==> src/rtl/te_mux_arbiter.sv <==
// te_mux_arbiter
//   Four-requester round-robin arbiter with bounded grant tenure. The grant,
//   the shared-datapath mux select, busy and timeout are all registered.
//   A tenure ends on done from the owner, when the owner drops its request,
//   or when the hold limit is reached. When a tenure ends, re-arbitration
//   happens in the same cycle, so the next owner's grant follows with no
//   idle gap.
//
// Ports
//   clk_i       : single clock; all state updates on the rising edge
//   rst_b_i     : asynchronous active-low reset
//   req_i[3:0]  : level request per requester, held until its grant ends
//   done_i[3:0] : end-of-transaction strobe; only the current owner's bit is used
//   grant_o     : one-hot grant, all zero when idle
//   data_sel_o  : index of the current/last owner, drives the 4:1 datapath mux
//   busy_o      : high while any grant is asserted
//   timeout_o   : one-cycle pulse after a release forced only by the hold limit
module te_mux_arbiter #(
    parameter int unsigned MAX_HOLD = 16
) (
    input  logic       clk_i,
    input  logic       rst_b_i,
    input  logic [3:0] req_i,
    input  logic [3:0] done_i,
    output logic [3:0] grant_o,
    output logic [1:0] data_sel_o,
    output logic       busy_o,
    output logic       timeout_o
);

    typedef enum logic {
        S_IDLE,
        S_OWN
    } state_e;

    localparam logic [7:0] HOLD_LAST = 8'(MAX_HOLD - 1);

    state_e     state_q, state_d;
    logic [1:0] owner_q, owner_d;
    logic [1:0] ptr_q, ptr_d;
    logic [7:0] hold_q, hold_d;
    logic [3:0] grant_q, grant_d;
    logic       busy_q, busy_d;
    logic       timeout_q, timeout_d;

    logic       release_w;
    logic       try_arb;
    logic [1:0] arb_base;
    logic [1:0] arb_idx;
    logic [1:0] cand;
    logic       arb_found;

    assign release_w = (state_q == S_OWN) &&
                       (done_i[owner_q] || !req_i[owner_q] || (hold_q == HOLD_LAST));

    // On release the search starts just past the outgoing owner, so the
    // outgoing owner has the lowest priority for this same-cycle arbitration.
    assign try_arb  = (state_q == S_IDLE) || release_w;
    assign arb_base = release_w ? owner_q + 2'd1 : ptr_q;

    always_comb begin
        arb_found = 1'b0;
        arb_idx   = '0;
        cand      = '0;
        for (int unsigned i = 0; i < 4; i++) begin
            cand = arb_base + 2'(i);
            if (!arb_found && req_i[cand]) begin
                arb_found = 1'b1;
                arb_idx   = cand;
            end
        end
    end

    // State register
    always_ff @(posedge clk_i or negedge rst_b_i) begin
        if (!rst_b_i) begin
            state_q   <= S_IDLE;
            owner_q   <= '0;
            ptr_q     <= '0;
            hold_q    <= '0;
            grant_q   <= '0;
            busy_q    <= 1'b0;
            timeout_q <= 1'b0;
        end else begin
            state_q   <= state_d;
            owner_q   <= owner_d;
            ptr_q     <= ptr_d;
            hold_q    <= hold_d;
            grant_q   <= grant_d;
            busy_q    <= busy_d;
            timeout_q <= timeout_d;
        end
    end

    // Next-state logic
    always_comb begin
        state_d = state_q;
        case (state_q)
            S_IDLE: if (arb_found) state_d = S_OWN;
            S_OWN:  if (release_w) state_d = arb_found ? S_OWN : S_IDLE;
            default: state_d = S_IDLE;
        endcase
    end

    // Output / datapath next values
    always_comb begin
        owner_d   = owner_q;
        ptr_d     = ptr_q;
        hold_d    = hold_q;
        grant_d   = grant_q;
        busy_d    = busy_q;
        timeout_d = 1'b0;
        if (state_q == S_OWN) begin
            hold_d = hold_q + 8'd1;
            if (release_w) begin
                ptr_d     = owner_q + 2'd1;
                // Timeout only when the hold limit alone forced the release.
                timeout_d = !done_i[owner_q] && req_i[owner_q];
                grant_d   = '0;
                busy_d    = 1'b0;
            end
        end
        if (try_arb && arb_found) begin
            owner_d = arb_idx;
            grant_d = 4'b0001 << arb_idx;
            busy_d  = 1'b1;
            hold_d  = '0;
        end
    end

    assign grant_o    = grant_q;
    assign data_sel_o = owner_q;
    assign busy_o     = busy_q;
    assign timeout_o  = timeout_q;

endmodule

==> config.mk <==
export PLATFORM = asap7
export DESIGN_NAME = te_mux_arbiter
export DESIGN_NICKNAME = d
export VERILOG_FILES = /design/src/rtl/te_mux_arbiter.sv
export SDC_FILE = /design/constraint.sdc
export NUM_CORES = 1
export LEC_CHECK = 0
export ABC_AREA = 1
export BUFFER_PORTS_ARGS = -buffer_cell BUFx2_ASAP7_75t_R
export CORE_MARGIN = 1
export CORE_UTILIZATION = 35
export CORNER = TC
export CTS_CLUSTER_DIAMETER = 50
export CTS_CLUSTER_SIZE = 20
export DETAILED_ROUTE_END_ITERATION = 16
export SYNTH_ARGS = -nofsm -noshare
export SYNTH_HDL_FRONTEND = slang
export SYNTH_SLANG_ARGS = --single-unit
==> constraint.sdc <==
# times in ps, capacitances in fF
create_clock -name clk_i -period 510 [get_ports clk_i]
set_clock_uncertainty 15 [all_clocks]
set_input_delay 102 -clock clk_i [delete_from_list [all_inputs] [get_ports clk_i]]
set_output_delay 102 -clock clk_i [all_outputs]
set_load 1 [all_outputs]
==> asap7_excerpts/config.mk <==
# Some lines of asap7/config.mk
# A value set with ?= is a default, which the design's own settings replace.
export DONT_USE_CELLS          = *x1p*_ASAP7* *xp*_ASAP7*
export DONT_USE_CELLS          += SDF* ICG*
export PLACE_DENSITY ?= 0.60
export MIN_ROUTING_LAYER       ?= M2
export MIN_CLK_ROUTING_LAYER   ?= M4
export MAX_ROUTING_LAYER       ?= M7
==> asap7_excerpts/tech.lef <==
# Some lines of asap7/lef/asap7_tech_1x_201209.lef
LAYER M2
  TYPE ROUTING ;
  DIRECTION HORIZONTAL ;
  WIDTH 0.018 ;
  PITCH 0.045 0.036 ;
END M2
LAYER M3
  TYPE ROUTING ;
  DIRECTION VERTICAL ;
  PITCH 0.036 ;
  WIDTH 0.018 ;
END M3
LAYER M4
  TYPE ROUTING ;
  DIRECTION HORIZONTAL ;
  PITCH 0.048 ;
  WIDTH 0.024 ;
END M4
LAYER M5
  TYPE ROUTING ;
  DIRECTION VERTICAL ;
  PITCH 0.048 ;
  WIDTH 0.024 ;
END M5
LAYER M6
  TYPE ROUTING ;
  DIRECTION HORIZONTAL ;
  PITCH 0.064 ;
  WIDTH 0.032 ;
END M6
LAYER M7
  TYPE ROUTING ;
  DIRECTION VERTICAL ;
  PITCH 0.064 ;
  WIDTH 0.032 ;
  TYPE ROUTING ;
  DIRECTION VERTICAL ;
END M7
# Some lines of asap7/lef/asap7sc7p5t_28_R_1x_220121a.lef
SITE asap7sc7p5t
  CLASS CORE ;
  SIZE 0.054 BY 0.270 ;
END asap7sc7p5t
==> asap7_excerpts/setRC.tcl <==
# Some lines of asap7/setRC.tcl
# kohm/um and fF/um, for estimates until the routed wires are extracted.
set_layer_rc -layer M2 -resistance 4.62311E-02 -capacitance 1.84542E-01
set_layer_rc -layer M3 -resistance 3.63251E-02 -capacitance 1.53955E-01
set_layer_rc -layer M4 -resistance 2.03083E-02 -capacitance 1.89434E-01
set_layer_rc -layer M5 -resistance 1.93005E-02 -capacitance 1.71593E-01
set_layer_rc -layer M6 -resistance 1.18619E-02 -capacitance 1.76146E-01
set_layer_rc -layer M7 -resistance 1.25311E-02 -capacitance 1.47030E-01
set_wire_rc -signal -resistance 3.23151E-02 -capacitance 1.73323E-01
set_wire_rc -clock -resistance 5.13971E-02 -capacitance 1.44549E-01
==> asap7_excerpts/cells.lib <==
/* An excerpt, not the whole library; the values are those that the flow read. Cells: for some kinds
   of gate, the type with the most total area after synthesis (run 1). Some cells of the worst setup
   path after synthesis (run 1) are included. Some of that path's arcs have their delay table, in
   full. Of an arc's conditions, only those that set its delay on the path are kept. Further tables
   are examples, with their first few index points only. All files have the units and conditions of
   the first. Everything else is left out. */
/* asap7/lib/NLDM/asap7sc7p5t_AO_RVT_TT_nldm_211120.lib.gz */
library (asap7sc7p5t_AO_RVT_TT_nldm_211120) {
  delay_model : table_lookup;
  capacitive_load_unit (1,ff);
  leakage_power_unit : "1pW";
  time_unit : "1ps";
  voltage_unit : "1V";
  nom_temperature : 25;
  nom_voltage : 0.7;
  operating_conditions (PVT_0P7V_25C) {
    process : 1;
    temperature : 25;
    voltage : 0.7;
  }
  cell (AOI21x1_ASAP7_75t_R) {
    area : 0.11664;
    leakage_power () {
      value : 126.959;
    }
    pin (Y) {
      direction : output;
      function : "(!A1 * !B) + (!A2 * !B)";
    }
    pin (A1) {
      direction : input;
      capacitance : 1.11252;
      rise_capacitance : 1.09883;
      fall_capacitance : 1.11252;
    }
    pin (A2) {
      direction : input;
      capacitance : 0.963289;
      rise_capacitance : 0.963289;
      fall_capacitance : 0.962465;
    }
    pin (B) {
      direction : input;
      capacitance : 1.13437;
      rise_capacitance : 1.13437;
      fall_capacitance : 1.1324;
    }
  }
}
/* asap7/lib/NLDM/asap7sc7p5t_OA_RVT_TT_nldm_211120.lib.gz */
library (asap7sc7p5t_OA_RVT_TT_nldm_211120) {
  lu_table_template (delay_template_7x7_x1) {
    variable_1 : input_net_transition;
    variable_2 : total_output_net_capacitance;
  }
  power_lut_template (power_template_7x7_x1) {
    variable_1 : input_transition_time;
    variable_2 : total_output_net_capacitance;
  }
  cell (OAI21x1_ASAP7_75t_R) {
    area : 0.11664;
    leakage_power () {
      value : 140.085;
    }
    pin (Y) {
      direction : output;
      function : "(!A1 * !A2) + (!B)";
      timing () {
        related_pin : "A2";
        timing_sense : negative_unate;
        timing_type : combinational;
        cell_rise (delay_template_7x7_x1) {
          index_1 ("5, 10, 20, 40, 80, 160, 320");
          index_2 ("0.72, 1.44, 2.88, 5.76, 11.52, 23.04, 46.08");
          values ( \
            "10.3322, 13.1683, 18.7966, 29.9517, 52.2451, 96.7766, 185.788", \
            "11.6909, 14.5349, 20.1832, 31.3675, 53.6559, 98.1501, 187.188", \
            "14.1583, 17.2087, 22.8561, 34.0502, 56.3046, 100.952, 189.98", \
            "17.7709, 21.4119, 27.9083, 39.3948, 61.8334, 106.403, 195.057", \
            "22.9054, 27.3503, 35.5232, 49.1045, 72.5953, 117.166, 206.036", \
            "29.9966, 36.0839, 46.4939, 63.1631, 91.4179, 138.746, 228.205", \
            "40.5997, 48.6266, 61.9226, 83.4973, 119.041, 175.968, 270.975" \
          );
        }
      }
      internal_power () {
        related_pin : "B";
        when : "(!A1 * A2)";
        rise_power (power_template_7x7_x1) {
          index_1 ("5, 10");
          index_2 ("0.72, 1.44, 2.88");
          values ( \
            "0.340016, 0.343668, 0.349536", \
            "0.330112, 0.336726, 0.33913" \
          );
        }
      }
    }
    pin (A1) {
      direction : input;
      capacitance : 1.1124;
      rise_capacitance : 1.1124;
      fall_capacitance : 1.09705;
    }
    pin (A2) {
      direction : input;
      capacitance : 0.952497;
      rise_capacitance : 0.952497;
      fall_capacitance : 0.952422;
    }
    pin (B) {
      direction : input;
      capacitance : 1.25069;
      rise_capacitance : 1.24855;
      fall_capacitance : 1.25069;
    }
  }
}
/* asap7/lib/NLDM/asap7sc7p5t_SEQ_RVT_TT_nldm_220123.lib */
library (asap7sc7p5t_SEQ_RVT_TT_nldm_220123) {
  power_lut_template (passive_power_template_7x1) {
    variable_1 : input_transition_time;
  }
  cell (DFFASRHQNx1_ASAP7_75t_R) {
    area : 0.37908;
    leakage_power () {
      value : 288.555;
    }
    pin (QN) {
      direction : output;
      function : "IQN";
    }
    pin (CLK) {
      direction : input;
      capacitance : 0.462899;
      rise_capacitance : 0.462899;
      fall_capacitance : 0.461096;
      internal_power () {
        when : "(!D * !RESETN * !SETN * !QN)";
        rise_power (passive_power_template_7x1) {
          index_1 ("5, 10");
          values ( \
            "0.267014, 0.264108" \
          );
        }
      }
    }
    pin (D) {
      direction : input;
      capacitance : 0.561679;
      rise_capacitance : 0.561679;
      fall_capacitance : 0.558755;
    }
    pin (RESETN) {
      direction : input;
      capacitance : 0.73979;
      rise_capacitance : 0.73979;
      fall_capacitance : 0.737324;
    }
    pin (SETN) {
      direction : input;
      capacitance : 1.07945;
      rise_capacitance : 1.07724;
      fall_capacitance : 1.07945;
    }
    ff (IQN,IQNN) {
      clear : "!SETN";
      clocked_on : "CLK";
      next_state : "!D";
      preset : "!RESETN";
    }
  }
}
/* asap7/lib/NLDM/asap7sc7p5t_SIMPLE_RVT_TT_nldm_211120.lib.gz */
library (asap7sc7p5t_SIMPLE_RVT_TT_nldm_211120) {
  lu_table_template (delay_template_7x7_x1) {
    variable_1 : input_net_transition;
    variable_2 : total_output_net_capacitance;
  }
  cell (NAND2x1_ASAP7_75t_R) {
    area : 0.08748;
    leakage_power () {
      value : 91.2355;
    }
    pin (Y) {
      direction : output;
      function : "(!A) + (!B)";
    }
    pin (A) {
      direction : input;
      capacitance : 0.990183;
      rise_capacitance : 0.990183;
      fall_capacitance : 0.953971;
    }
    pin (B) {
      direction : input;
      capacitance : 0.990331;
      rise_capacitance : 0.988843;
      fall_capacitance : 0.990331;
    }
  }
  cell (NOR2x2_ASAP7_75t_R) {
    area : 0.1458;
    leakage_power () {
      value : 164.126;
    }
    pin (Y) {
      direction : output;
      function : "(!A * !B)";
      timing () {
        related_pin : "B";
        timing_sense : negative_unate;
        timing_type : combinational;
        cell_rise (delay_template_7x7_x1) {
          index_1 ("5, 10, 20, 40, 80, 160, 320");
          index_2 ("1.44, 2.88, 5.76, 11.52, 23.04, 46.08, 92.16");
          values ( \
            "8.34589, 11.2507, 17.0118, 28.2723, 50.7796, 95.738, 185.601", \
            "9.89096, 12.8734, 18.6496, 29.9308, 52.5435, 97.4514, 187.264", \
            "12.4282, 16.01, 21.7877, 33.1574, 55.6265, 100.49, 190.381", \
            "15.8227, 20.4957, 27.949, 39.6375, 62.1807, 107.256, 196.874", \
            "20.1114, 26.5314, 36.6688, 52.0416, 75.9927, 120.925, 210.315", \
            "25.5267, 34.1195, 47.5992, 68.4126, 100.217, 147.987, 238.288", \
            "32.1251, 43.3743, 61.5303, 89.5269, 132.023, 196.224, 293.337" \
          );
        }
      }
    }
    pin (A) {
      direction : input;
      capacitance : 1.93079;
      rise_capacitance : 1.86264;
      fall_capacitance : 1.93079;
    }
    pin (B) {
      direction : input;
      capacitance : 2.05083;
      rise_capacitance : 2.05083;
      fall_capacitance : 2.04352;
    }
  }
  cell (XOR2x2_ASAP7_75t_R) {
    area : 0.16038;
    pin (Y) {
      direction : output;
      function : "(A * !B) + (!A * B)";
      timing () {
        related_pin : "A";
        timing_sense : negative_unate;
        timing_type : combinational;
        when : "B";
        cell_rise (delay_template_7x7_x1) {
          index_1 ("5, 10, 20, 40, 80, 160, 320");
          index_2 ("1.44, 2.88, 5.76, 11.52, 23.04, 46.08, 92.16");
          values ( \
            "32.1664, 35.9781, 42.4961, 54.3811, 77.389, 123.055, 214.219", \
            "33.7981, 37.603, 44.1245, 56.008, 79.0165, 124.686, 215.851", \
            "37.0541, 40.8184, 47.3287, 59.2474, 82.2672, 127.932, 219.091", \
            "42.2355, 46.0374, 52.5525, 64.4496, 87.4534, 133.127, 224.293", \
            "49.7168, 53.4988, 60.0022, 71.8853, 94.9062, 140.581, 231.742", \
            "60.4818, 64.2792, 70.7983, 82.6947, 105.759, 151.316, 242.581", \
            "75.8531, 79.6903, 86.2592, 98.2232, 121.258, 166.924, 257.978" \
          );
        }
      }
    }
    pin (A) {
      direction : input;
      capacitance : 0.920837;
      rise_capacitance : 0.839147;
      fall_capacitance : 0.920837;
    }
    pin (B) {
      direction : input;
      capacitance : 0.972031;
      rise_capacitance : 0.972031;
      fall_capacitance : 0.964337;
    }
  }
}
# Word-level counts from Yosys, hierarchy flattened
# Index checks and enable logic that the tools add are counted.
# classes
addsub,5
order_cmp,5
mux,34
bitwise_logic,1
reduce_logical,17
shifts,1
eq_ne,1
# ops
operator,count
1-bit two-way mux,17
8-bit two-way mux,2
2-bit by 3-bit less-than comparator with 1-bit output (second input constant),5
1-bit binary-select mux with 2-bit select,6
4-bit two-way mux,3
2-bit two-way mux,5
8-bit by 1-bit adder with 8-bit output (second input constant),1
8-bit by 4-bit == test with 1-bit output (second input constant),1
1-bit logical AND,6
1-bit zero test,5
2-bit by 1-bit adder with 2-bit output (second input constant),2
2-bit adder (second input constant),2
2-bit nonzero test,2
1-bit by 2-bit << shifter with 4-bit output (first input constant),1
1-bit logical OR,3
1-bit case mux with 2 select lines,1
2-bit AND reduction,1
1-bit inverter,1
# word_totals
wordCells,71
ff_bits,19

# Logic depth before layout (Yosys ltp)
# Gate-level depths: netlist (run 1).
# logic_depth
depth_word,22
depth_mapped,19

# Worst setup path before layout (run 1)
# Ideal clock, no wire load.
# synth_path
kind,input-to-reg
from,input req_i[0]
to,register grant_q[0] (netlist: grant_o[0])
stages,15
arrival_time_ps,442.1
setup_time_ps,27.4
slack_ps,25.5
path_cell_list,BUFx3 > NAND2x2 > NAND2x2 > NAND2x2 > OAI21x1 > BUFx6f > NOR2x2 > NOR2x2 > XOR2x2 > NAND2x1 > NAND3x2 > NOR2x2 > NOR2x2 > OAI21x1 > OAI21x1
# synth_between
elab_chain_cells,22
elab_cells_between_ends,39
classes_between,3 x add/sub; 1 x shift; 20 x mux; 15 x reduce/logical
# synth_rtl
element,line_no,source
"start, declared",23,"input logic [3:0] req_i,"
"parallel branches: the longest is 22 deep, another holds 2-bit by 1-bit adder with 2-bit output",--,
"end signal, assigned",89,grant_q <= grant_d;
"end, declared",42,"logic [3:0] grant_q, grant_d;"
# Several ways; the timed one is not identified. The select of a mux whose other input is x is not followed.
# A chain may end at the register's enable or synchronous reset.

# Worst setup path in the final report (run 1)
# layout_path
from,register owner_q[0] (netlist: data_sel_o[0])
to,register grant_q[0] (netlist: grant_o[0])
# layout_between
elab_chain_cells,22
elab_cells_between_ends,42
classes_between,4 x add/sub; 1 x shift; 22 x mux; 15 x reduce/logical
# layout_rtl
element,line_no,source
"start, declared",39,"logic [1:0] owner_q, owner_d;"
"start signal, assigned",86,owner_q <= owner_d;
"parallel branches: the longest is 22 deep, another holds 2-bit by 1-bit adder with 2-bit output",--,
# Several ways; the timed one is not identified. The select of a mux whose other input is x is not followed.

# The excerpt's cells in the synthesized netlist (run 1)
# synth_cells_by_type
lib_cell,count,area_um2
DFFASRHQNx1,19,7.203
OAI21x1,29,3.383
NAND2x1,29,2.537
AOI21x1,18,2.100
NOR2x2,10,1.458
XOR2x2,8,1.283
types not in the excerpt (21),71,7.611
all cells,184,25.573

# Cell delays on the worst setup path before layout (run 1)
# Ideal clock, no wire load.
# synth_path_start
kind,input-to-reg
input_arrival_ps,102.0
# synth_arcs
lib_cell,pins,edge_in_out,in_slew_ps,fanout,output_load_fF,arc_delay_ps,t_out_ps
BUFx3,A to Y,fall to fall,0.0,5,5.77,20.9,122.9
NAND2x2,A to Y,fall to rise,17.5,1,1.92,15.8,138.7
NAND2x2,A to Y,rise to fall,17.0,2,4.49,14.9,153.6
NAND2x2,A to Y,fall to rise,21.1,2,1.92,17.0,170.5
OAI21x1,A2 to Y,rise to fall,17.8,2,2.22,15.3,185.9
BUFx6f,A to Y,fall to fall,27.7,10,12.25,30.1,216.0
NOR2x2,B to Y,fall to rise,18.9,1,2.05,13.6,229.6
NOR2x2,B to Y,rise to fall,16.4,6,8.28,22.9,252.5
XOR2x2,A to Y,fall to rise,35.8,4,4.06,47.6,300.1
NAND2x1,A to Y,rise to fall,24.0,2,3.60,20.5,320.5
NAND3x2,B to Y,fall to rise,28.2,3,4.09,26.3,346.8
NOR2x2,A to Y,rise to fall,34.6,3,4.22,23.1,369.9
NOR2x2,B to Y,fall to rise,24.9,7,11.16,34.0,403.9
OAI21x1,B to Y,rise to fall,53.8,2,1.90,23.5,427.5
OAI21x1,A2 to Y,fall to rise,26.8,1,0.56,14.7,442.1
# synth_path_end
arrival_time_ps,442.1
t_required_ps,467.6
slack_ps,25.5

==> impl_summary.md, run 1 <==
Cells and area
The post-route netlist has 33.3% of its cells at a drive strength greater than 1. The final core area utilization is 43.3%. After the last flow step, the layout net total stands at 248.

After filler insertion, the fill cell instance count of the layout stands at 387. The final instance area is 30.7 um^2. The layout overhead on the synthesized area is 20.2%.

The top cell types in the final layout, fill and taps aside, are 29 x NAND2x1_ASAP7_75t_R, 29 x OAI21x1_ASAP7_75t_R, 21 x BUFx2_ASAP7_75t_R. The number of antenna diodes in the final layout is 0. The count of placed standard cells in the final layout, fillers left out is 299.

Clock network
After clock tree synthesis, the repair step resized 0 gates. The clock input transition at the sequential cells of the worst setup and hold paths is 36 ps. In this run the clock root is driven by a BUFx2_ASAP7_75t_R. The number of H-tree levels is 1. Counting along the longest clock path gives a buffer depth of 2. TritonCTS built the clock tree.

The clock net sink count is 19. The insertion delay to the later sink of the worst-skew pair is 47 ps. Hold repair after CTS inserted 0 buffers. Post-CTS timing repair inserted 0 buffers for setup. The number of clock buffers added by TritonCTS is 3.

Die
The floorplan row count is 31. 18 I/O pins were placed. The overall die area is 111 um^2.

The y dimension of the die is 10.5 um. In this run the horizontal extent of the chip is 10.5 um. The effective utilization at floorplan is 36.0%. The total core area is 71.0 um^2.

STA
The period utilization is 94.3%. Setup repair after global routing left no endpoint under its margin. In the final timing run, aggregate negative setup slack is 0 ps.

Setup violations remaining at the end of the flow were counted as 0. The final-report hold violation count came to 0. The number of pins with negative max-slew slack in the final report is 0. The worst pin sits at a relative slew slack of 71.7%. Based on the critical path, the design can be clocked at up to 2.08 GHz.

The pin slew with the least headroom to its limit is 90.6 ps. The final period demand of the worst path is 481 ps.

Worst setup path
The setup check on the worst reg-to-reg path leaves a slack of 29 ps. The worst setup path startpoint is data_sel_o[0]$_DFFE_PN0P_. The end point of the critical path is grant_o[0]$_DFFE_PN0P_. The reg-to-reg critical path startpoint is data_sel_o[0]$_DFFE_PN0P_. The worst setup path is captured at a register.

By startpoint and endpoint, the worst setup path is classified as reg2reg. The worst path arrival time is 494 ps. The critical register-to-register path endpoint is grant_o[0]$_DFFE_PN0P_.

At the worst endpoint, the required time is 523 ps. In this run the worst path has a maximum fanout of 7. The depth of the worst register-to-register path is 17. The worst setup path is launched from a register.

Yosys
The area share of xor/xnor cells in the synthesized design is 6.33%. After synthesis, the largest family of logic cells by area is simple AND/OR/NAND/NOR gates. Among all flip-flop cells after synthesis, the most frequent one is DFFASRHQNx1_ASAP7_75t_R. The synthesized instance count is 184. In this run, synthesis produced a sequential element count of 19. The fraction of registers with async set or reset after synthesis is 100%. The average instance area after synthesis is 0.139 um^2. The synthesized netlist devotes 0% of its cell area to adder and majority cells. The summed instance area of the synthesized netlist is 25.6 um^2. Synthesis instantiated 27 different standard cells from the library. The portion of the post-synthesis area used by sequential elements is 28.2%.

For this run, the number of Yosys warnings is 1. The synthesized netlist devotes 23.6% of its cell area to compound gates. Summing the areas of all and, or, nand and nor instances in the mapped netlist gives 34.1% of the synthesized area.

Job
Max-cap violations in this run came to 0.

Route
The residual antenna-violating net count after detailed routing is 0. The detailed router finished its first iteration with 22 violations. The M2 layer wirelength in the final routing is 161 um. After detailed routing, the average wire length per cell comes to 1.39 um.

In the detailed route, the total length drawn on M3 is 224 um. The per-cell via count in the routed design is 5.57. After detailed routing, the number of remaining DRC violations is 0. The length of the first detailed-routing pass in iterations is 4. The routed layout has 1,665 vias.

The total length of routed M4 wires is 13 um. The routed wire length is 416 um.

Global routing
The total track usage is 5.08%. Entering global routing, the biggest net connects 20 pins. The via count of the first global-routing pass is 1,687. Global routing finished with a remaining overflow of 0. The first-pass GRT wire length is 730 um.

Place
The cell area reported after detailed placement is 30.5 um^2. In this run, placement finished with an instance count of 295. The HPWL after detailed placement is 354 um. The count of buffers added on input and output ports is 17. The final weighted congestion in routability-driven placement is 0.510.

Min path
The path class of the tightest hold or removal check is in2async.

Status
The flow ran to the end, and the final reports show no timing, DRC or antenna violations.
sequential cells by signal, summed over array words and instances, names as in the netlist:
name        flops
busy_o          1
data_sel_o      2
grant_o         4
hold_q          8
ptr_q           2
state_q         1
timeout_o       1
logic make-up after synthesis:
family | count (synthesis)
other cells | 1
simple gates | 75
flops | 19
compound gates | 52
buf+inv | 27
xor+xnor | 10
cell type report:
type | count | area [um^2] | share of cell area, %
flip-flops and latches | 19 | 7.20 | 23.4
clock buffers | 4 | 0.292 | 0.948
well taps | 62 | 1.81 | 5.88
tie cells | 19 | 0.831 | 2.70
multi-input cells | 137 | 16.4 | 53.2
repair buffers | 35 | 2.93 | 9.53
inverters | 23 | 1.31 | 4.27
cell usage after synthesis, drive strengths merged (4+ instances only):
cell type   n  share of area, %
BUF         4               2.5
INV        23               5.1
AOI21      18               8.2
OR3         4               1.4
DFFASRHQN  19                28
NAND2      37                14
XOR2        9               5.7
OAI21      29                13
NOR2       23                10
NAND3       9               7.2
metal layers:
metal,vias up,part of all wire [%],global-route usage [%]
M6,0,0,0
M3,48,54,10.9
M2,925,39,10.9
M1,671,-,-
M7,-,0,0
M4,21,3.1,0.876
M5,0,4.3,1.86
critical path: stages, from the launching register on:
cell,delay (ps)
DFFASRHQNx1_ASAP7_75t_R,66
BUFx6f_ASAP7_75t_R,29
INVx11_ASAP7_75t_R,13
NOR2x2_ASAP7_75t_R,12
NAND2x2_ASAP7_75t_R,12
NAND2x2_ASAP7_75t_R,12
NAND2x2_ASAP7_75t_R,16
OAI21x1_ASAP7_75t_R,30
NOR2x1_ASAP7_75t_R,21
BUFx6f_ASAP7_75t_R,24
NOR2x2_ASAP7_75t_R,13
XOR2x2_ASAP7_75t_R,46
NAND2x1_ASAP7_75t_R,23
NAND3x2_ASAP7_75t_R,28
NOR2x2_ASAP7_75t_R,20
NOR2x2_ASAP7_75t_R,32
OAI21x1_ASAP7_75t_R,25
OAI21x1_ASAP7_75t_R,16
worst min path at each step:
stage | start | to | slack (ps) | cells past startpoint
finish | rst_b_i | hold_q[3]$_DFFE_PN0P_ | 44 | 1
global route | rst_b_i | hold_q[3]$_DFFE_PN0P_ | 45 | 1
global placement | busy_o$_DFFE_PN0P_ | busy_o$_DFFE_PN0P_ | 58 | 2
CTS | rst_b_i | hold_q[3]$_DFFE_PN0P_ | 46 | 1
detailed placement | busy_o$_DFFE_PN0P_ | busy_o$_DFFE_PN0P_ | 59 | 2
floorplan | data_sel_o[1]$_DFFE_PN0P_ | data_sel_o[1]$_DFFE_PN0P_ | 53 | 1
through the flow:
stage / hold WS, ps / setup slack, ps
6_report: 43.7 / 29.1
5_1_grt: 44.7 / 7.55
4_1_cts: 45.9 / 29.5
3_5_place_dp: 58.7 / 6.95
3_3_place_gp: 57.9 / 10.6
2_1_floorplan: 53.4 / 25.5
Power of run 1 is not shown: default switching activity piles up to over one toggle a cycle in this logic, so the estimate is an artifact.
==> run 2, diff against run 1 <==
Settings changed: ABC_AREA 1 to 0, CAP_MARGIN set to 10.
==> run 2 against run 1 <==
Maximum frequency rose by 24%. Count of clock-buffer cells in the layout did not move. Non-clock buffer count decreased by 18. Critical endpoint is now grant_o[3]$_DFFE_PN0P_. Worst setup slack improved by 93 ps. Area after synthesis fell by 38%. Highest routed layer unchanged.
==> impl_summary.md, run 2 <==
Pwr
For this design the ratio of total power to cell area is 9580 nW/um^2. The peak ir drop on the vdd network is 0.00144 V. For this design the static power due to leakage is 11.8 nW.

Yosys
By count the netlist is led by 19 x DFFASRHQNx1_ASAP7_75t_R, 18 x INVx1_ASAP7_75t_R, 8 x AND3x1_ASAP7_75t_R, 8 x AO21x1_ASAP7_75t_R, 6 x AND4x1_ASAP7_75t_R. Sorting the synthesized cells by area gives the leading types as DFFASRHQNx1_ASAP7_75t_R 45%, INVx1_ASAP7_75t_R 5.0%, AND3x1_ASAP7_75t_R 4.4%. The predominant post-synthesis flop cell is DFFASRHQNx1_ASAP7_75t_R.

The most common cell in the synthesized netlist is DFFASRHQNx1_ASAP7_75t_R. The synthesized instance count came to 113 (-39%). The average instance area after synthesis is 0.141 um^2 (+1.2%). The summed instance area of the synthesized netlist was 15.9 um^2 (-38%). The fraction of registers with async set or reset after synthesis is 100% (unchanged). The area fraction of the dominant cell type after synthesis is 45.3% (+17 points). The number of distinct library cell variants in the gate-level netlist after synthesis is 29 (+7.4%).

The synthesized flop and latch total was 19 (unchanged). The library cell occupying the most area in the post-synthesis netlist is DFFASRHQNx1_ASAP7_75t_R. The portion of the post-synthesis area used by sequential elements is 45.3% (+17 points). The number of synthesis warnings came to 1 (unchanged).

Worst setup path
The peak fanout along the critical path is 7 (unchanged). STA classifies the critical path endpoint as a register. The critical-path cell with the highest stage delay is DFFASRHQNx1_ASAP7_75t_R. The worst path arrival time is 403 ps (-91 ps). By instance count, the cell type seen most on the critical path is OR4x2_ASAP7_75t_R. The largest incremental delay on the critical path is 98 ps (+32 ps).

Walking the worst path, the cells encountered are INVx4 -> AND4x1 -> OR4x2 -> AOI21x1 -> OAI21x1 -> AO22x1 -> OR4x2 -> OAI22x1. The cell type group with the largest total delay on the critical path is simple AND/OR/NAND/NOR gates. The buffers plus inverters on the worst setup path is 1 (-2). STA classifies the critical path startpoint as a register. The setup slack of the worst register-to-register path is 122 ps (+93 ps).

The required arrival time at the worst endpoint was 525 ps (+2 ps). The setup path with the least slack is of type reg2reg.

Clock network
The buffer depth of the longest clock path is 2 (unchanged). The insertion delay to the later sink of the worst-skew pair was 45 ps (-2 ps). The clock tree from TritonCTS is built. The total clock buffers created by CTS is 3 (unchanged). The tree is rooted in a BUFx2_ASAP7_75t_R. The clock input transition at the sequential cells of the worst setup and hold paths was 31 ps (-5 ps). The number of H-tree levels is 1 (unchanged). The count of hold buffers inserted by post-cts repair is 0 (unchanged). The number of gates given a new drive strength after cts is 0 (unchanged). The post-CTS repair timing setup buffer count is 0 (unchanged). The clock net sink count came to 19 (unchanged).

Route
The per-cell via count in the routed design is 5.88 (+5.6%). The routed wire length came to 300 um (-28%). The count of unresolved DRC violations after routing is 0 (unchanged).

The length of the first detailed-routing pass in iterations was 2 (-2). The number of DRC violations after detailed-routing iteration 0 is 15 (-32%). The residual antenna-violating net count after detailed routing is 0 (unchanged). The average detailed-routed wire length per instance is 1.52 um (+9.5%). The count of vias placed by the detailed router came to 1,158 (-30%).

Die
The effective utilization at floorplan is 36.6% (+0.59 points). The total core area was 43.4 um^2 (-39%). The floorplan row count was 24 (-23%).

The width of the die came to 8.74 um (-17%). The y dimension of the die is 8.74 um (-17%). The number of top-level pins is 18 (unchanged). The overall die area came to 76.4 um^2 (-31%).

STA
The total negative slack is 0 ps (unchanged). Setup repair after global routing left no endpoint under its margin. The final period demand of the worst path is 388 ps (-92.7 ps). The number of pins with negative max-slew slack in the final report came to 0 (unchanged). The relative slew slack is 71.8% (+0.10 points). The final-report hold violation count was 0 (unchanged). The period utilization is 76.1% (-18 points). The worst-case setup margin in the final layout is 122 ps (+92.7 ps).

The pin slew with the least headroom to its limit came to 90.3 ps (-0.322 ps). The final setup violation count came to 0 (unchanged). The timing-limited maximum frequency came to 2.58 GHz (+24%).

Cells and area
The library cells used most frequently in the layout, excluding fill and tap cells, are 21 x BUFx2_ASAP7_75t_R, 19 x DFFASRHQNx1_ASAP7_75t_R, 19 x TIEHIx1_ASAP7_75t_R. The layout overhead on the synthesized area is 21.5%. More flip-flops sit in one register than any other, and that register is hold_q. The flip-flop count of the largest register after layout was 8 (unchanged). The fraction of final layout cells with drive strength greater than 1 is 28.9% (-4.5 points). The diode insertion count for antenna repair is 0 (unchanged).

The most common library cell in the layout ignoring fill and taps is BUFx2_ASAP7_75t_R. The number of nets in the final layout is 160 (-35%).

Global routing
The total track usage is 4.99% (-0.089 points). The first-pass GRT wire length is 497 um (-32%). The via count of the first global-routing pass is 1,154 (-32%). The pin count of the biggest net entering global routing is 20 (unchanged). The global-route congestion overflow total was 0 (unchanged).

Job
The count of max-cap constraint violations is 0 (unchanged).

Place
The final weighted congestion in routability-driven placement is 0.526 (+3.1%). The HPWL after detailed placement is 234 um (-34%). The count of input and output buffers came to 17 (unchanged). The pre-CTS worst setup slack is 89.5 ps (+82.5 ps).

Min path
The worst hold path belongs to the class reg2reg.

Status
The flow ran to the end, and the final reports show no timing, DRC or antenna violations.
[run 2: cell types whose count changed in the layout (fill, tap and decap cells not counted), sizes merged, moves of 7 or more]
| cell | previous run | this run |
|---|---|---|
| AOI21 | 18 | 1 |
| NAND3 | 9 | 0 |
| NAND2 | 37 | 5 |
| BUF | 39 | 21 |
| NOR2 | 23 | 2 |
| XOR2 | 9 | 2 |
| AND3 | 0 | 8 |
| OAI21 | 29 | 5 |
[run 2: worst paths after layout]
path,from,to,depth (start not counted)
setup / recovery,data_sel_o[0]$_DFFE_PN0P_,grant_o[3]$_DFFE_PN0P_,8
hold / removal,grant_o[3]$_DFFE_PN0P_,grant_o[3]$_DFFE_PN0P_,1
setup reg to reg,data_sel_o[0]$_DFFE_PN0P_,grant_o[3]$_DFFE_PN0P_,8
hold reg to reg,grant_o[3]$_DFFE_PN0P_,grant_o[3]$_DFFE_PN0P_,1
max in group asynchronous,rst_b_i,data_sel_o[0]$_DFFE_PN0P_,1
min in group asynchronous,rst_b_i,data_sel_o[1]$_DFFE_PN0P_,1
[run 2: cell type report]
| class | count | area (um^2) |
|---|---|---|
| fill | 231 | 24.1 |
| sequential | 19 | 7.20 |
| inverter | 21 | 1.02 |
| timing repair buffer | 17 | 1.24 |
| tie | 19 | 0.831 |
| multi-input combinational | 69 | 7.32 |
| tap | 48 | 1.40 |
| clock buffer | 4 | 0.292 |
[run 2: cell families after synthesis]
family	count (synthesis)	synth area share [%]
buffers and inverters	24	8.35
other	1	0.275
DFF	19	45.3
AOI/OAI and AO/OA	30	22.5
xor gates and xnor gates	2	2.02
and+or+nand+nor	37	21.6
[run 2: metal layers]
| layer | track usage, % | routed length [um] |
|---|---|---|
| M7 | 0 | 0 |
| M6 | 0 | 0 |
| M5 | 1.52 | 11 |
| M4 | 1.72 | 21 |
| M3 | 10.5 | 149 |
| M2 | 10.5 | 117 |
[run 2: per-stage QoR]
stage | hold WS (ps) | area, um^2 | util, % | std cells | total power (W)
floorplan | 40.2 | 16.7 | - | 131 | 0.000147
global placement | 42.3 | 19.0 | 43.8 | 193 | 0.000164
detailed placement | 42.8 | 19.0 | 43.8 | 193 | 0.000165
CTS | 41.4 | 19.3 | 44.5 | 197 | 0.000186
global route | 43.0 | 19.3 | 44.5 | 197 | 0.000193
finish | 41.4 | 19.3 | 44.5 | 197 | 0.000185
[run 2: power breakdown]
| part | internal, W | switching, W |
|---|---|---|
| clock | 0.00000802 | 0.0000130 |
| sequential | 0.0000537 | 0.0000128 |
| combinational | 0.0000460 | 0.0000515 |
| total | 0.000108 | 0.0000773 |
Note: power is estimated with default switching activity, not from simulation.
